File: src/rtl/gpio_mux_pkg.sv
// rtl/gpio_mux_pkg.sv - chip-level constants for the GPIO input mux
// Purpose: default geometry of the input mux, function index map and the
//          chip default value driven to each peripheral input.
// Ports:   none (package).
package gpio_mux_pkg;

  localparam int NUM_PAD     = 16;
  localparam int NUM_FN      = 17;
  localparam int SEL_W       = 5;
  localparam int FLT_W       = 4;
  localparam int SYNC_STAGES = 2;
  localparam int PAD_IDX_W   = $clog2(NUM_PAD);

  // Function index map (bit position in fn_en / fn_out / fn_rise / fn_fall).
  localparam int FN_SPI_AP_CLK   = 0;
  localparam int FN_SPI_AP_CS_N  = 1;
  localparam int FN_SPI_AP_MOSI  = 2;
  localparam int FN_I2C0_CLK     = 3;
  localparam int FN_I2C0_DAT     = 4;
  localparam int FN_I2C1_CLK     = 5;
  localparam int FN_I2C1_DAT     = 6;
  localparam int FN_JTAG_TCK     = 7;
  localparam int FN_JTAG_TMS     = 8;
  localparam int FN_JTAG_TDI     = 9;
  localparam int FN_JTAG_TRST_N  = 10;
  localparam int FN_TEST_MODE    = 11;
  localparam int FN_TEST_SCAN_EN = 12;
  localparam int FN_TEST_SCAN_I0 = 13;
  localparam int FN_TEST_SCAN_I1 = 14;
  localparam int FN_TEST_SCAN_I2 = 15;
  localparam int FN_TEST_SCAN_I3 = 16;

  // I2C lines idle high (open-drain bus), JTAG TMS idles high so the TAP
  // stays in reset; everything else idles low.
  localparam logic [NUM_FN-1:0] FN_DFLT_CHIP =
      (NUM_FN'(1) << FN_I2C0_CLK) | (NUM_FN'(1) << FN_I2C0_DAT) |
      (NUM_FN'(1) << FN_I2C1_CLK) | (NUM_FN'(1) << FN_I2C1_DAT) |
      (NUM_FN'(1) << FN_JTAG_TMS);

endpackage

File: src/rtl/gpio_in_flt.sv
// rtl/gpio_in_flt.sv - single-channel glitch filter with edge pulses
// Purpose: holds out_o until raw_i has differed from it for flt_len_i+1
//          consecutive cycles; restarts the count whenever the channel's
//          enable/select configuration changes.
// Ports:   clk, rst       - clock, async active-high reset
//          raw_i          - muxed, synchronised input for this channel
//          en_i, sel_i    - channel configuration (shadowed to detect change)
//          flt_len_i      - filter length, 0 = one-cycle follow
//          out_o          - filtered value
//          rise_o, fall_o - one-cycle pulses aligned with out_o changes
module gpio_in_flt
  import gpio_mux_pkg::*;
#(
  parameter int   FLT_W = gpio_mux_pkg::FLT_W,
  parameter int   SEL_W = gpio_mux_pkg::SEL_W,
  parameter logic DFLT  = 1'b0
) (
  input  logic             clk,
  input  logic             rst,
  input  logic             raw_i,
  input  logic             en_i,
  input  logic [SEL_W-1:0] sel_i,
  input  logic [FLT_W-1:0] flt_len_i,
  output logic             out_o,
  output logic             rise_o,
  output logic             fall_o
);

  logic             en_sh_q;
  logic [SEL_W-1:0] sel_sh_q;
  logic [FLT_W-1:0] cnt_q, cnt_d;
  logic             out_q, out_d;
  logic             rise_q, rise_d;
  logic             fall_q, fall_d;
  logic             cfg_chg;

  assign cfg_chg = (en_i != en_sh_q) || (sel_i != sel_sh_q);

  always_comb begin
    cnt_d = cnt_q;
    out_d = out_q;
    if (cfg_chg) begin
      // Hold the output across a reconfiguration; the new source must then
      // win the full filter length before it is passed on.
      cnt_d = '0;
    end else if (raw_i == out_q) begin
      cnt_d = '0;
    end else if (cnt_q >= flt_len_i) begin
      // >= so a length reduced mid-count takes effect immediately and the
      // counter can never wrap.
      out_d = raw_i;
      cnt_d = '0;
    end else begin
      cnt_d = cnt_q + FLT_W'(1);
    end
    rise_d = out_d & ~out_q;
    fall_d = ~out_d & out_q;
  end

  always_ff @(posedge clk or posedge rst) begin
    if (rst) begin
      en_sh_q  <= 1'b0;
      sel_sh_q <= '0;
      cnt_q    <= '0;
      out_q    <= DFLT;
      rise_q   <= 1'b0;
      fall_q   <= 1'b0;
    end else begin
      en_sh_q  <= en_i;
      sel_sh_q <= sel_i;
      cnt_q    <= cnt_d;
      out_q    <= out_d;
      rise_q   <= rise_d;
      fall_q   <= fall_d;
    end
  end

  assign out_o  = out_q;
  assign rise_o = rise_q;
  assign fall_o = fall_q;

endmodule

File: src/rtl/gpio_in_mux_flt.sv
// rtl/gpio_in_mux_flt.sv - GPIO input mux with sync, glitch filter and edges
// Purpose: synchronises the pad ring inputs, routes any pad to each peripheral
//          function input via a per-function select, and filters each result.
// Ports:   clk, rst    - clock, async active-high reset
//          pad_in      - raw asynchronous pad inputs
//          fn_en       - per-function enable
//          fn_pad_sel  - per-function pad index, field f at [f*SEL_W +: SEL_W]
//          flt_len     - shared glitch filter length
//          fn_out      - filtered function inputs
//          fn_rise     - one-cycle pulse on fn_out 0->1
//          fn_fall     - one-cycle pulse on fn_out 1->0
module gpio_in_mux_flt
  import gpio_mux_pkg::*;
#(
  parameter int                NUM_PAD     = gpio_mux_pkg::NUM_PAD,
  parameter int                NUM_FN      = gpio_mux_pkg::NUM_FN,
  parameter int                SEL_W       = gpio_mux_pkg::SEL_W,
  parameter int                FLT_W       = gpio_mux_pkg::FLT_W,
  parameter int                SYNC_STAGES = gpio_mux_pkg::SYNC_STAGES,
  parameter logic [NUM_FN-1:0] FN_DFLT     = {NUM_FN{1'b0}}
) (
  input  logic                    clk,
  input  logic                    rst,
  input  logic [NUM_PAD-1:0]      pad_in,
  input  logic [NUM_FN-1:0]       fn_en,
  input  logic [NUM_FN*SEL_W-1:0] fn_pad_sel,
  input  logic [FLT_W-1:0]        flt_len,
  output logic [NUM_FN-1:0]       fn_out,
  output logic [NUM_FN-1:0]       fn_rise,
  output logic [NUM_FN-1:0]       fn_fall
);

  localparam int               IDX_W     = $clog2(NUM_PAD);
  // One extra bit so NUM_PAD == 2**SEL_W does not truncate to zero.
  localparam logic [SEL_W:0]   PAD_LIMIT = (SEL_W+1)'(NUM_PAD);

  logic [SYNC_STAGES-1:0][NUM_PAD-1:0] sync_q;
  logic [NUM_PAD-1:0]                  pad_s;
  logic [NUM_FN-1:0]                   raw;

  always_ff @(posedge clk or posedge rst) begin
    if (rst) begin
      sync_q <= '0;
    end else begin
      sync_q <= {sync_q[SYNC_STAGES-2:0], pad_in};
    end
  end

  assign pad_s = sync_q[SYNC_STAGES-1];

  for (genvar f = 0; f < NUM_FN; f++) begin : g_fn
    logic [SEL_W-1:0] sel;
    logic             sel_ok;

    assign sel    = fn_pad_sel[f*SEL_W +: SEL_W];
    assign sel_ok = ({1'b0, sel} < PAD_LIMIT);
    assign raw[f] = (fn_en[f] && sel_ok) ? pad_s[sel[IDX_W-1:0]] : FN_DFLT[f];

    gpio_in_flt #(
      .FLT_W (FLT_W),
      .SEL_W (SEL_W),
      .DFLT  (FN_DFLT[f])
    ) u_flt (
      .clk       (clk),
      .rst       (rst),
      .raw_i     (raw[f]),
      .en_i      (fn_en[f]),
      .sel_i     (sel),
      .flt_len_i (flt_len),
      .out_o     (fn_out[f]),
      .rise_o    (fn_rise[f]),
      .fall_o    (fn_fall[f])
    );
  end

endmodule

File: config.mk
export PLATFORM = ihp-sg13g2
export DESIGN_NAME = gpio_in_mux_flt
export DESIGN_NICKNAME = d
export VERILOG_FILES = /design/src/rtl/gpio_mux_pkg.sv /design/src/rtl/gpio_in_flt.sv /design/src/rtl/gpio_in_mux_flt.sv
export SDC_FILE = /design/constraint.sdc
export NUM_CORES = 1
export LEC_CHECK = 0
export ABC_AREA = 1
export BUFFER_PORTS_ARGS = -buffer_cell sg13g2_buf_2
export CORE_UTILIZATION = 60
export CTS_CLUSTER_DIAMETER = 100
export DETAILED_ROUTE_END_ITERATION = 12
export PLACE_DENSITY = 0.81
export REMOVE_ABC_BUFFERS = 1
export SLEW_MARGIN = 20
export SYNTH_ARGS = -nofsm -noshare
export SYNTH_HDL_FRONTEND = slang
export SYNTH_SLANG_ARGS = --single-unit
File: constraint.sdc
create_clock -name clk -period 7.7 [get_ports clk]
set_clock_uncertainty 0.1 [all_clocks]
set_input_delay 0.77 -clock clk [delete_from_list [all_inputs] [get_ports clk]]
set_output_delay 0.77 -clock clk [all_outputs]
set_load 0.01 [all_outputs]
==> flow_results.org, run 1 <==
** Run status
- Status :: completed

** Synthesis
- Commonest cells post-synth :: nand2_1, nand3_1, dfrbpq_1
- Biggest area contributors in the synthesized netlist :: dfrbpq_1, nand2_1, nand3_1, nor2b_1, buf_8
- Share of Yosys cell area claimed by the top area cell type :: 46.5%
- Synthesis inferred 253 register bits.
- The synthesized netlist occupies a cell area of 26,600 sq um.
- Among all cell types in the netlist, the one instantiated most often is nand2_1.
- Summed over all instances, the cell type with the most area after synthesis is dfrbpq_1.
- Cell variety after synth :: 30
- Of the synthesized area, sequential elements account for 46.5%.
- Cells after synthesis :: 1,775
- Mean area per synthesized cell :: 15.0 sq um
- Among all flip-flop cells after synthesis, the most frequent one is dfrbpq_1.
- Yosys warning count :: 1

** Power
- Switching share of power :: 17.4%
- In this run the static leakage power is 1100 nW.
- Total net switching power :: 0.547 mW
- Maximum vdd ir drop :: 1890 uV
- Clock Power Share :: 34.2%
- The internal portion of the total power is 2.59 mW.
- In this run the power density over the cells is 108 nW/um^2.
- Summing internal, switching and leakage power gives 3.14 mW.
- Sequential power share :: 57.9%
- Combinational Power Share :: 7.9%

** GRT
- Initial antenna violation count :: 0
- Peak-usage layer in the global routing report :: Metal2
- Global routing used 29.3% of the available Metal2 tracks.
- Vias in the first global route :: 11,900
- Metal3 Track Usage GR :: 17.1%
- Overflow after GRT :: 0
- Global routing used 0.244% of the available Metal4 tracks.
- Entering global routing, the biggest net connects 9 pins.
- All-layer global routing usage :: 11.3%
- The first global-routing pass estimated 81.9 mm of wire.

** STA
- Subtracting the final worst setup slack from the clock period gives 2520 ps.
- Setup repair after global routing left no endpoint under its margin.
- For this run, the top clock speed supported by timing is 396 MHz.
- Setup violations remaining at the end of the flow were counted as 0.
- After routing, the total negative slack on setup checks comes to 0 ps.
- Worst-Margin Slew :: 365 ps
- Dividing the final minimum period by the clock period gives 32.8%.
- Pins over their fanout limit :: 0
- The hold violation total from the final report is 0.
- Max-Slew Margin vs Limit :: 85.5%
- Fin. max-slew vios :: 0

** Clock network
- TritonCTS buffer count :: 41
- For this design, the sink count on the clock tree is 253.
- Worst-Skew Late Latency :: 300 ps
- Buffers inserted to repair hold after CTS numbered 0.
- Post-CTS sizing :: 0
- Max Buffers Root-to-Sink :: 3
- Buffers added to address setup during post-CTS repair amount to 0.
- Maximum level of the CTS H-tree :: 3
- Clock tree root driver cell :: buf_8
- CTS tree :: built
- Clock-pin slew reported for the worst setup and hold paths after clock tree synthesis :: 30 ps

** Cells and area
- FILL cells :: 2,144
- Relative to the synthesized area, the layout overhead comes to 8.55%.
- Count of non-filler cells in the finished layout :: 1,981
- Once layout is complete, the utilization of the core stands at 66.2%.
- The number of antenna diodes in the final layout is 0.
- At the end of the flow, the number of nets in the layout was 2,106.
- Of the cells placed in the final design, the portion with a size suffix greater than 1 is 16.2%.

** Place
- The congestion estimate from routability-driven global placement came to 0.556.
- After legalization and detailed placement, the total HPWL measured 40.4 mm.
- Number of buffers added on ports :: 174
- Total placed cells including tap cells :: 1,939

** Floorplanning
- The die is 246 um tall.
- Core area :: 43,700 sq um
- Number of tap cells added at floorplan :: 0
- For this configuration, the core starts out at a cell density of 61.0%.
- DIE WIDTH :: 246 um
- FP Rows :: 55
- The floorplan step defined a die boundary enclosing 60,400 sq um.
- Total I/O pin count :: 175

** Route
- Count of vias placed by the detailed router :: 12,200
- Dividing the detail-routed wire length by the instance count gives 26.7 um.
- Number of iterations in the first detailed-routing pass :: 5
- Remaining design rule violation count :: 0
- For this block, the initial DRC count from the detailed router was 751.
- In the routed layout, each cell is associated on average with a via count of 6.14.
- Drt total wl :: 52.9 mm
- The detail route stage leaves a number of antenna-violating nets equal to 0.

** Worst setup path
- Crit. End Element :: async pin
- STA puts the critical path data arrival time at 2540 ps.
- Required time of the critical path :: 7720 ps
- Of all nets on the critical path, the largest fanout is 8.
- WS Path Type :: in -> async
- Element type at the critical path start :: input port

** Min path
- Worst Hold Class :: reg -> reg

** Flow run
- The tool flagged a number of max-cap violations equal to 0.
registers in the layout, summed over array words and instances, names as in the netlist:
signal               count
g_fn.u_flt.fall_o       17
g_fn.u_flt.rise_o       17
g_fn.u_flt.sel_sh_q     85
sync_q                  16
pad_s                   16
g_fn.u_flt.cnt_q        68
g_fn.u_flt.en_sh_q      17
g_fn.u_flt.out_o        17
per-layer routing:
metal / up-vias / wire length (um) / share of wire [%]
Metal5: - / 17 / 0.032
Metal4: 7 / 2720 / 5.1
Metal3: 434 / 22400 / 42
Metal2: 5498 / 27800 / 53
Metal1: 6222 / - / -
cell usage in the layout (no fill, tap or decap), drive strengths merged, types with 16 or more instances in the layout:
cell type,Yosys,routed
nand4,31,31
nand3,272,272
nor2,131,131
inv,169,169
o21ai,16,16
xor2,46,46
dfrbpq,253,253
buf,111,317
xnor2,65,65
a21oi,45,45
nand2,393,393
nor2b,178,178
nand2b,29,29
layout make-up:
cell class / instances / area [sq um] / share of cell area [%]
repair buffers: 275 / 2310 / 7.99
clock buffers: 42 / 1690 / 5.84
flip-flops and latches: 253 / 12400 / 42.9
multi-input cells: 1242 / 11300 / 39.1
inverters: 169 / 1210 / 4.18
cells by family (layout without fill, tap and decap cells):
family	after synthesis	after routing	synth area share, %
simple gates	1050	1050	33.3
buf+inv	280	486	11.0
flops	253	253	46.5
xor+xnor	111	111	6.05
compound gates	81	81	3.10
power by group through the flow:
stage	clock network, mW	registers (mW)	logic (mW)
CTS	1.08	1.82	0.247
detailed placement	0	1.83	0.244
floorplan	0	1.85	0.137
global placement	0	1.83	0.236
global route	1.12	1.82	0.275
finish	1.07	1.82	0.249
path summary, 6_finish.rpt:
path,endpoint,cells after the start,startpoint,slack (ps)
min,pad_s[3]$_DFF_PP0_,0,sync_q[3]$_DFF_PP0_,90
min in group asynchronous,g_fn[12].u_flt.en_sh_q$_DFF_PP0_,2,rst,740
max reg2reg,g_fn[12].u_flt.cnt_q[1]$_DFF_PP0_,12,pad_s[2]$_DFF_PP0_,5950
max in group clk,g_fn[6].u_flt.fall_o$_DFF_PP0_,11,flt_len[3],5620
max,g_fn[8].u_flt.sel_sh_q[3]$_DFF_PP0_,9,rst,5180
min reg2reg,pad_s[3]$_DFF_PP0_,0,sync_q[3]$_DFF_PP0_,90
worst max-delay path, stage by stage:
cell   delay [ps]
buf_2          60
inv_1         150
buf_1         230
buf_1         240
buf_1         170
buf_1         210
buf_1         220
buf_1         230
buf_1         250
stage by stage:
| stage | cell area [sq um] | setup slack [ps] | hold slack, ps |
|---|---|---|---|
| after global placement | 27200 | 4900 | 84.3 |
| after detailed placement | 27200 | 4850 | 84.2 |
| after floorplan | 24900 | 2350 | 83.6 |
| after CTS | 28900 | 5170 | 91.1 |
| final | 28900 | 5180 | 89.2 |
| after global routing | 28900 | 5040 | 95.2 |
Power figures use the tool's default switching activity.
==> run 2: changes to the inputs <==
--- a/config.mk
+++ b/config.mk
@@ -7,10 +7,10 @@
 export LEC_CHECK = 0
 export ABC_AREA = 1
 export BUFFER_PORTS_ARGS = -buffer_cell sg13g2_buf_2
-export CORE_UTILIZATION = 60
+export CORE_UTILIZATION = 59
 export CTS_CLUSTER_DIAMETER = 100
 export DETAILED_ROUTE_END_ITERATION = 12
-export PLACE_DENSITY = 0.81
+export PLACE_DENSITY = 0.8
 export REMOVE_ABC_BUFFERS = 1
 export SLEW_MARGIN = 20
 export SYNTH_ARGS = -nofsm -noshare
==> constraint.sdc (replaced) <==
create_clock -name clk -period 2.5 [get_ports clk]
set_clock_uncertainty 0.1 [all_clocks]
set_input_delay 0.25 -clock clk [delete_from_list [all_inputs] [get_ports clk]]
set_output_delay 0.25 -clock clk [all_outputs]
set_load 0.01 [all_outputs]
==> run 2 against run 1 <==
Die area is 1.5% higher; critical path depth rose by 2; cell area increased by 6.7%; via count is 5.2% higher; hold slack got worse by 59 ps; utilization is 3.8 points higher; clock-buffer cell count stayed put; sequential power grew to 3.1 times the previous value; non-clock buffer count increased by 121.
==> flow_results.org, run 2 (synthesized netlist as in run 1, its figures left out) <==
** Route
- The number of detailed-routing iterations run before antenna repair is 5 (unchanged).
- The detailed-route wire length per cell is 26.2 um (-1.9%).
- The post-detailed-route count of antenna-violating nets came to 0 (unchanged).
- The starting DRC count in detailed routing was 890 (+19%).
- Detail-routed via count per cell :: 6.09 (-0.86%)
- The number of vias after detailed routing was 12,800 (+5.2%).
- The remaining design rule violation count was 0 (unchanged).
- Drt total wl :: 55.1 mm (+4.0%)

** Clock network
- Clock tree root driver cell :: buf_8
- The clock latency on the worst-skew pair was 290 ps (about the same).
- Clock-pin slew reported for the worst setup and hold paths after clock tree synthesis :: 30 ps (about the same)
- TritonCTS built the clock tree.
- The number of clock buffers inserted by TritonCTS is 41 (unchanged).
- Total number of clock tree sinks :: 253 (unchanged)
- Max Buffers Root-to-Sink :: 3 (unchanged)
- Maximum level of the CTS H-tree :: 3 (unchanged)

** Cells and area
- Counting flops per register, the top entry is g_fn.u_flt.sel_sh_q.
- The number of flip-flops under the largest register name came to 85 (unchanged).
- Count of nets after finishing :: 2,227 (+5.7%)
- Area growth from synthesis to layout :: 15.8%
- FILL cells :: 1,939 (-9.6%)
- The share of final-layout standard cells stronger than drive strength 1 is 15.4% (-0.79 points).
- In the layout the commonest cells are nand2_1, nand3_1, dfrbpq_1, buf_2, nor2b_1.
- The non-filler instance count after layout is 2,102 (+6.1%).
- Most common cell after layout, fill and taps aside :: nand2_1
- The antenna diode count is 0 (unchanged).
- In the final layout, the registers with the most flip-flops are g_fn.u_flt.sel_sh_q (85), g_fn.u_flt.cnt_q (68).

** STA
- Worst Slack Setup Final :: 792 ps (-4390 ps)
- The hold slack came to 30.4 ps (-58.8 ps).
- Setup repair after global routing left no endpoint under its margin.
- Setup tns final :: 0 ps (unchanged)
- Derived from the worst setup path, the maximum achievable clock frequency is 586 MHz.
- Max-Slew Margin vs Limit :: 87.9% (+2.4 points)
- The actual slew at the worst max-slew pin came to 304 ps (-60.8 ps).
- Post-route clock period utilization :: 68.3%
- The count of final setup violators is 0 (unchanged).
- The smallest clock period supported by the final layout is computed as 1710 ps.
- Pins over their fanout limit :: 0 (unchanged)
- Number of hold-slack violations in the final timing report :: 0 (unchanged)
- Fin. max-slew vios :: 0 (unchanged)

** Worst setup path
- Element type at the critical path start :: register
- The depth of the worst register-to-register path is 11 (-1).
- Worst flop-to-flop path startpoint :: pad_s[2]$_DFF_PP0_
- The reg-to-reg setup timing slack came to 790 ps (-5160 ps).
- The data arrival time of the critical path was 1760 ps (-780 ps).
- The critical path required time is 2550 ps (-5170 ps).
- Biggest fanout along the worst timing path :: 8 (unchanged)
- WS Path Type :: reg -> reg
- Worst flop-to-flop path endpoint :: g_fn[12].u_flt.cnt_q[0]$_DFF_PP0_
- Tracing the worst setup path back leads to its startpoint at pad_s[2]$_DFF_PP0_.
- Crit. End Element :: register

** Floorplanning
- Core area :: 44,100 sq um (+0.91%)
- Number of tap cells added at floorplan :: 0 (unchanged)
- Total I/O pin count :: 175 (unchanged)
- The floorplan die area came to 61,300 sq um (+1.5%).
- The initial core utilization came to 60.4% (-0.55 points).
- FP Rows :: 55 (unchanged)
- The floorplan die width is 247 um (+0.72%).
- The die outline height is 247 um (+0.72%).

** Power
- Maximum vdd ir drop :: 8820 uV (+370%)
- Switching share of power :: 17.4% (about the same)
- Clock Power Share :: 33.7% (-0.5 points)
- The share of total power in sequential cells was 57.2% (-0.7 points).
- The power density of the placed cells was 317 nW/um^2 (+190%).
- The design internal power came to 8.07 mW (+210%).
- The power spent charging and discharging nets is 1.70 mW (+210%).
- The leakage power of the design is 1070 nW (-2.9%).
- Combinational Power Share :: 9.1% (+1.2 points)

** GRT
- Initial antenna violation count :: 0 (unchanged)
- The aggregate global-route resource usage was 11.8% (+0.43 points).
- First-pass GRT wire length :: 86.2 mm (+5.3%)
- Maximum number of pins on one net before global-route repair :: 9 (unchanged)
- Overflow after GRT :: 0 (unchanged)
- Vias in the first global route :: 12,600 (+5.9%)

** Place
- The number of buffers inserted by port buffering came to 174 (unchanged).
- The worst slack at placement came to 838 ps (-4010 ps).
- The detailed placer's ending HPWL was 39.9 mm (-1.3%).
- The post-placement cell count is 1,945 (+0.31%).
- The weighted congestion at the end of routability-driven global placement is 0.537 (-3.3%).

** Min path
- Worst Hold Class :: in -> reg
- Min-delay src :: fn_pad_sel[35]
- Hold path depth :: 1 (+1)
- Hold Path End :: g_fn[7].u_flt.sel_sh_q[0]$_DFF_PP0_

** Flow run
- Maxcap violations :: 0 (unchanged)

** Run status
- Status :: completed
## run 2: power groups by stage
stage	clock network, mW	registers [mW]	logic (mW)
after global routing	3.45	5.60	0.975
after floorplan	0	5.70	0.423
after detailed placement	0	5.63	0.755
after CTS	3.31	5.59	0.867
final	3.30	5.59	0.887
after global placement	0	5.63	0.734
## run 2: what timing repair did
| action | 4_1_cts | 5_1_grt |
|---|---|---|
| endpoints found under the hold margin | 111 | 4 |
| hold buffers | 111 | 4 |
| gates resized for setup | 0 | 0 |
| setup endpoints to repair | 0 | 0 |
| setup buffers | 0 | 0 |
## run 2: final cells by class
type / count / area (sq um) / area share (%)
clock buffer: 42 / 1690 / 5.47
timing repair buffer: 396 / 4240 / 13.8
sequential: 253 / 12400 / 40.2
multi-input combinational: 1242 / 11300 / 36.7
inverter: 169 / 1210 / 3.92
## run 2: worst max-delay path, cell delays in order, from the launching register on
cell      delay [ps]
dfrbpq_1         360
inv_8             80
buf_1            220
nand2_1           70
nand3_1           90
nand3_1           60
nand3_1           90
nand2_1           90
nand3_1          140
nand2_1           80
nand2_2           90
nor2b_1           90
## run 2: through the flow
step	util (%)	total power, mW	instance area (sq um)
floorplan	-	6.12	24900
global placement	61.9	6.36	27300
detailed placement	61.9	6.39	27300
CTS	69.8	9.77	30800
global route	69.9	10.0	30900
finish	69.9	9.78	30900
## run 2: how the worst max path moves through the flow
stage	endpoint	depth (start not counted)
after floorplan	g_fn[0].u_flt.cnt_q[0]$_DFF_PP0_	1
after global placement	g_fn[11].u_flt.rise_o$_DFF_PP0_	9
after detailed placement	g_fn[9].u_flt.rise_o$_DFF_PP0_	9
after CTS	g_fn[7].u_flt.cnt_q[3]$_DFF_PP0_	12
after global routing	g_fn[12].u_flt.cnt_q[0]$_DFF_PP0_	11
final	g_fn[12].u_flt.cnt_q[0]$_DFF_PP0_	11
## run 2: routing by layer
metal | vias to the layer above | track usage (%) | wire, um
Metal1 | 6478 | - | -
Metal2 | 5896 | 30.5 | 29300
Metal3 | 413 | 17.7 | 23200
Metal4 | 6 | 0.177 | 2580
Metal5 | - | 0 | 45
==> run 3: changes to the inputs <==
==> constraint.sdc (replaced) <==
create_clock -name clk -period 1.65 [get_ports clk]
set_clock_uncertainty 0.1 [all_clocks]
set_input_delay 0.165 -clock clk [delete_from_list [all_inputs] [get_ports clk]]
set_output_delay 0.165 -clock clk [all_outputs]
set_load 0.01 [all_outputs]
==> run 3 against run 2 <==
Register-to-register slack got worse by 670 ps; via count increased by 0.37%; hold slack improved by 60 ps; combinational power increased by 56%; first-iteration DRC count increased by 2.0%; critical endpoint is now g_fn[4].u_flt.cnt_q[0]$_DFF_PP0_; sequential share of layout area decreased by 0.29 points; critical path depth increased by 2; sequential cell count unchanged; clock power increased by 52%.
==> flow_results.org, run 3 (synthesized netlist as in run 1, its figures left out) <==
** Run status
- The flow ran to the end, and the final reports show no timing, DRC or antenna violations.

** Worst setup path
- Number of logic stages on the critical path including buffering :: 13 (+2)
- The peak fanout along the critical path came to 8 (unchanged).
- Worst flop-to-flop path endpoint :: g_fn[6].u_flt.cnt_q[3]$_DFF_PP0_
- The signal on the critical path passes through dlygate4sd3_1 > buf_2 > buf_1 > nor2_1 > nor2b_1 > nand2_1 > nand3_1 > nand3_1 > nand2_2 > nand3_1 > nand2_1 > nand2_2 > nor2b_1.
- The number of buffers and inverters on the critical path is 3 (+1).
- Slowest Stage Delay on Critical Path :: 370 ps (about the same)
- STA classifies the critical path endpoint as a register.
- Internal reg-to-reg setup slack :: 120 ps (-670 ps)
- Delay-heaviest family, CP :: simple AND/OR/NAND/NOR gates
- In this run the worst setup path terminates at g_fn[4].u_flt.cnt_q[0]$_DFF_PP0_.
- Required time of the critical path :: 1700 ps (-850 ps)
- The most critical setup path has its startpoint at fn_pad_sel[22].
- Among all stages on the critical path, the largest delay is contributed by dlygate4sd3_1.
- The depth of the worst register-to-register path was 12 (+1).
- The data arrival time of the critical path was 1630 ps (-130 ps).
- Element type at the critical path start :: input port
- Worst flop-to-flop path startpoint :: pad_s[9]$_DFF_PP0_
- WS Path Type :: in -> reg
- Cell seen most often among critical-path stages :: nand3_1

** STA
- The max-slew headroom at the worst pin came to 86.9% (-1.0 points).
- Fin. max-slew vios :: 0 (unchanged)
- Timing would allow up to 632 MHz.
- The hold violation total from the final report was 0 (unchanged).
- The setup TNS after final layout was 0 ps (unchanged).
- Worst-Margin Slew :: 329 ps (+25.6 ps)
- Pins over their fanout limit :: 0 (unchanged)
- Final setup violation count :: 0 (unchanged)
- Setup repair after global routing left no endpoint under its margin.
- Dividing the final minimum period by the clock period gives 95.9%.
- Time the final worst path needs with I/O delays and setup :: 1580 ps
- The worst setup slack after layout is 67.8 ps (-724 ps).

** Cells and area
- FILL cells :: 1,994 (+2.8%)
- Area growth from synthesis to layout :: 16.6%
- Top library cells by usage in the layout, fill and taps aside :: nand2_1, nand3_1, dfrbpq_1, buf_2, nor2b_1
- The non-filler instance count after layout came to 2,114 (+0.57%).
- The number of flip-flops under the largest register name was 85 (unchanged).
- Count of nets after finishing :: 2,239 (+0.54%)
- g_fn.u_flt.sel_sh_q holds more flip-flops than any other register.
- The library cell used most frequently in the layout, excluding fill and tap cells, is nand2_1.
- Share of final-layout standard cells stronger than drive strength 1 :: 16.2% (+0.81 points)
- The antenna diode count is 0 (unchanged).
- Registers with the highest flip-flop counts :: g_fn.u_flt.sel_sh_q (85), g_fn.u_flt.cnt_q (68)

** Clock network
- The CTS sink count was 253 (unchanged).
- TritonCTS buffer count :: 41 (unchanged)
- Worst-Skew Late Latency :: 300 ps (about the same)
- Maximum level of the CTS H-tree :: 3 (unchanged)
- CTS placed an instance of buf_8 at the clock tree root.
- TritonCTS built the clock tree.
- The buffer levels on the longest clock path came to 3 (unchanged).
- The clock edge transition at the registers on the reported setup and hold paths was 20 ps (about the same).

** GRT
- The first-pass GRT wire length was 87.2 mm (+1.1%).
- The largest net degree at the start of global routing came to 9 (unchanged).
- The via count of the first global-routing pass was 12,600 (-0.13%).
- The total grt overflow came to 0 (unchanged).
- The number of antenna violations at the first check in global routing is 0 (unchanged).
- The aggregate global-route resource usage came to 12.0% (+0.20 points).

** Floorplanning
- The floorplan die area was 61,300 sq um (unchanged).
- FP Rows :: 55 (unchanged)
- DIE WIDTH :: 247 um (unchanged)
- Core area :: 44,100 sq um (unchanged)
- The number of tap cells added at floorplan was 0 (unchanged).
- Die Y :: 247 um (unchanged)
- The number of top-level design ports was 175 (unchanged).
- Initial cell density of the core :: 60.4% (unchanged)

** Power
- Maximum vdd ir drop :: 8110 uV (-8.1%)
- The leakage power of the design is 1050 nW (-2.1%).
- Total power density per cell area :: 478 nW/um^2 (+51%)

** Route
- Drt wl/cell :: 26.8 um (+2.2%)
- Drt total wl :: 56.6 mm (+2.7%)
- Number of iterations in the first detailed-routing pass :: 4 (-1)
- Detail-routed via count per cell :: 6.07 (-0.20%)
- Remaining design rule violation count :: 0 (unchanged)
- DRC violation total after the first TritonRoute iteration :: 908 (+2.0%)
- Count of vias placed by the detailed router :: 12,800 (+0.37%)
- Post-route antenna net violation count :: 0 (unchanged)

** Min path
- The min-delay analysis places its worst path in the category reg -> reg.

** Flow run
- Maxcap violations :: 0 (unchanged)

** Place
- The post-placement cell count was 1,954 (+0.46%).
- Routability cong. :: 0.533 (-0.73%)
- The number of buffers inserted by port buffering was 174 (unchanged).
- Detailed placer's ending HPWL :: 41.0 mm (+2.9%)
- Worst slack after detailed placement :: 169 ps (-669 ps)
-- run 3: layout make-up --
class / count / area, sq um / area share (%)
flip-flops and latches: 253 / 12400 / 39.9
multi-input cells: 1242 / 11300 / 36.4
repair buffers: 408 / 4470 / 14.4
clock buffers: 42 / 1690 / 5.43
inverters: 169 / 1210 / 3.89
-- run 3: per-layer routing --
metal   track usage [%]  wire (um)  part of all wire [%]  vias to the layer above
Metal5                0          8                 0.014                        -
Metal4            0.255       2690                   4.8                        4
Metal3             17.9      23900                    42                      443
Metal2             31.1      30000                    53                     5897
Metal1                -          -                     -                     6496
-- run 3: worst min-delay path by stage --
stage	from	end	slack, ps	cells past startpoint
6_report	sync_q[4]$_DFF_PP0_	pad_s[4]$_DFF_PP0_	90	0
5_1_grt	sync_q[4]$_DFF_PP0_	pad_s[4]$_DFF_PP0_	100	0
4_1_cts	sync_q[4]$_DFF_PP0_	pad_s[4]$_DFF_PP0_	90	0
3_5_place_dp	sync_q[4]$_DFF_PP0_	pad_s[4]$_DFF_PP0_	80	0
3_3_place_gp	sync_q[4]$_DFF_PP0_	pad_s[4]$_DFF_PP0_	90	0
2_1_floorplan	sync_q[0]$_DFF_PP0_	pad_s[0]$_DFF_PP0_	80	0
-- run 3: power by group --
group	internal (mW)	switching, mW
Sequential	8.39	0.0809
Clock	3.26	1.74
Combinational	0.602	0.782
Total	12.3	2.60
-- run 3: timing repair --
| action | in CTS | in global routing |
|---|---|---|
| hold buffers | 118 | 0 |
| gates resized for setup | 0 | 2 |
| setup buffers | 0 | 0 |
| endpoints found under the setup margin | 0 | 6 |
| endpoints found under the hold margin | 123 | 0 |
-- run 3: stage by stage --
step	utilization [%]	hold WS, ps	cell area [sq um]	total power [mW]
finish	70.4	90.8	31100	14.9
global placement	62.2	85.2	27500	9.67
floorplan	-	83.6	24900	9.27
global route	70.4	95.7	31100	15.2
detailed placement	62.2	84.2	27500	9.70
CTS	70.4	91.8	31100	14.8
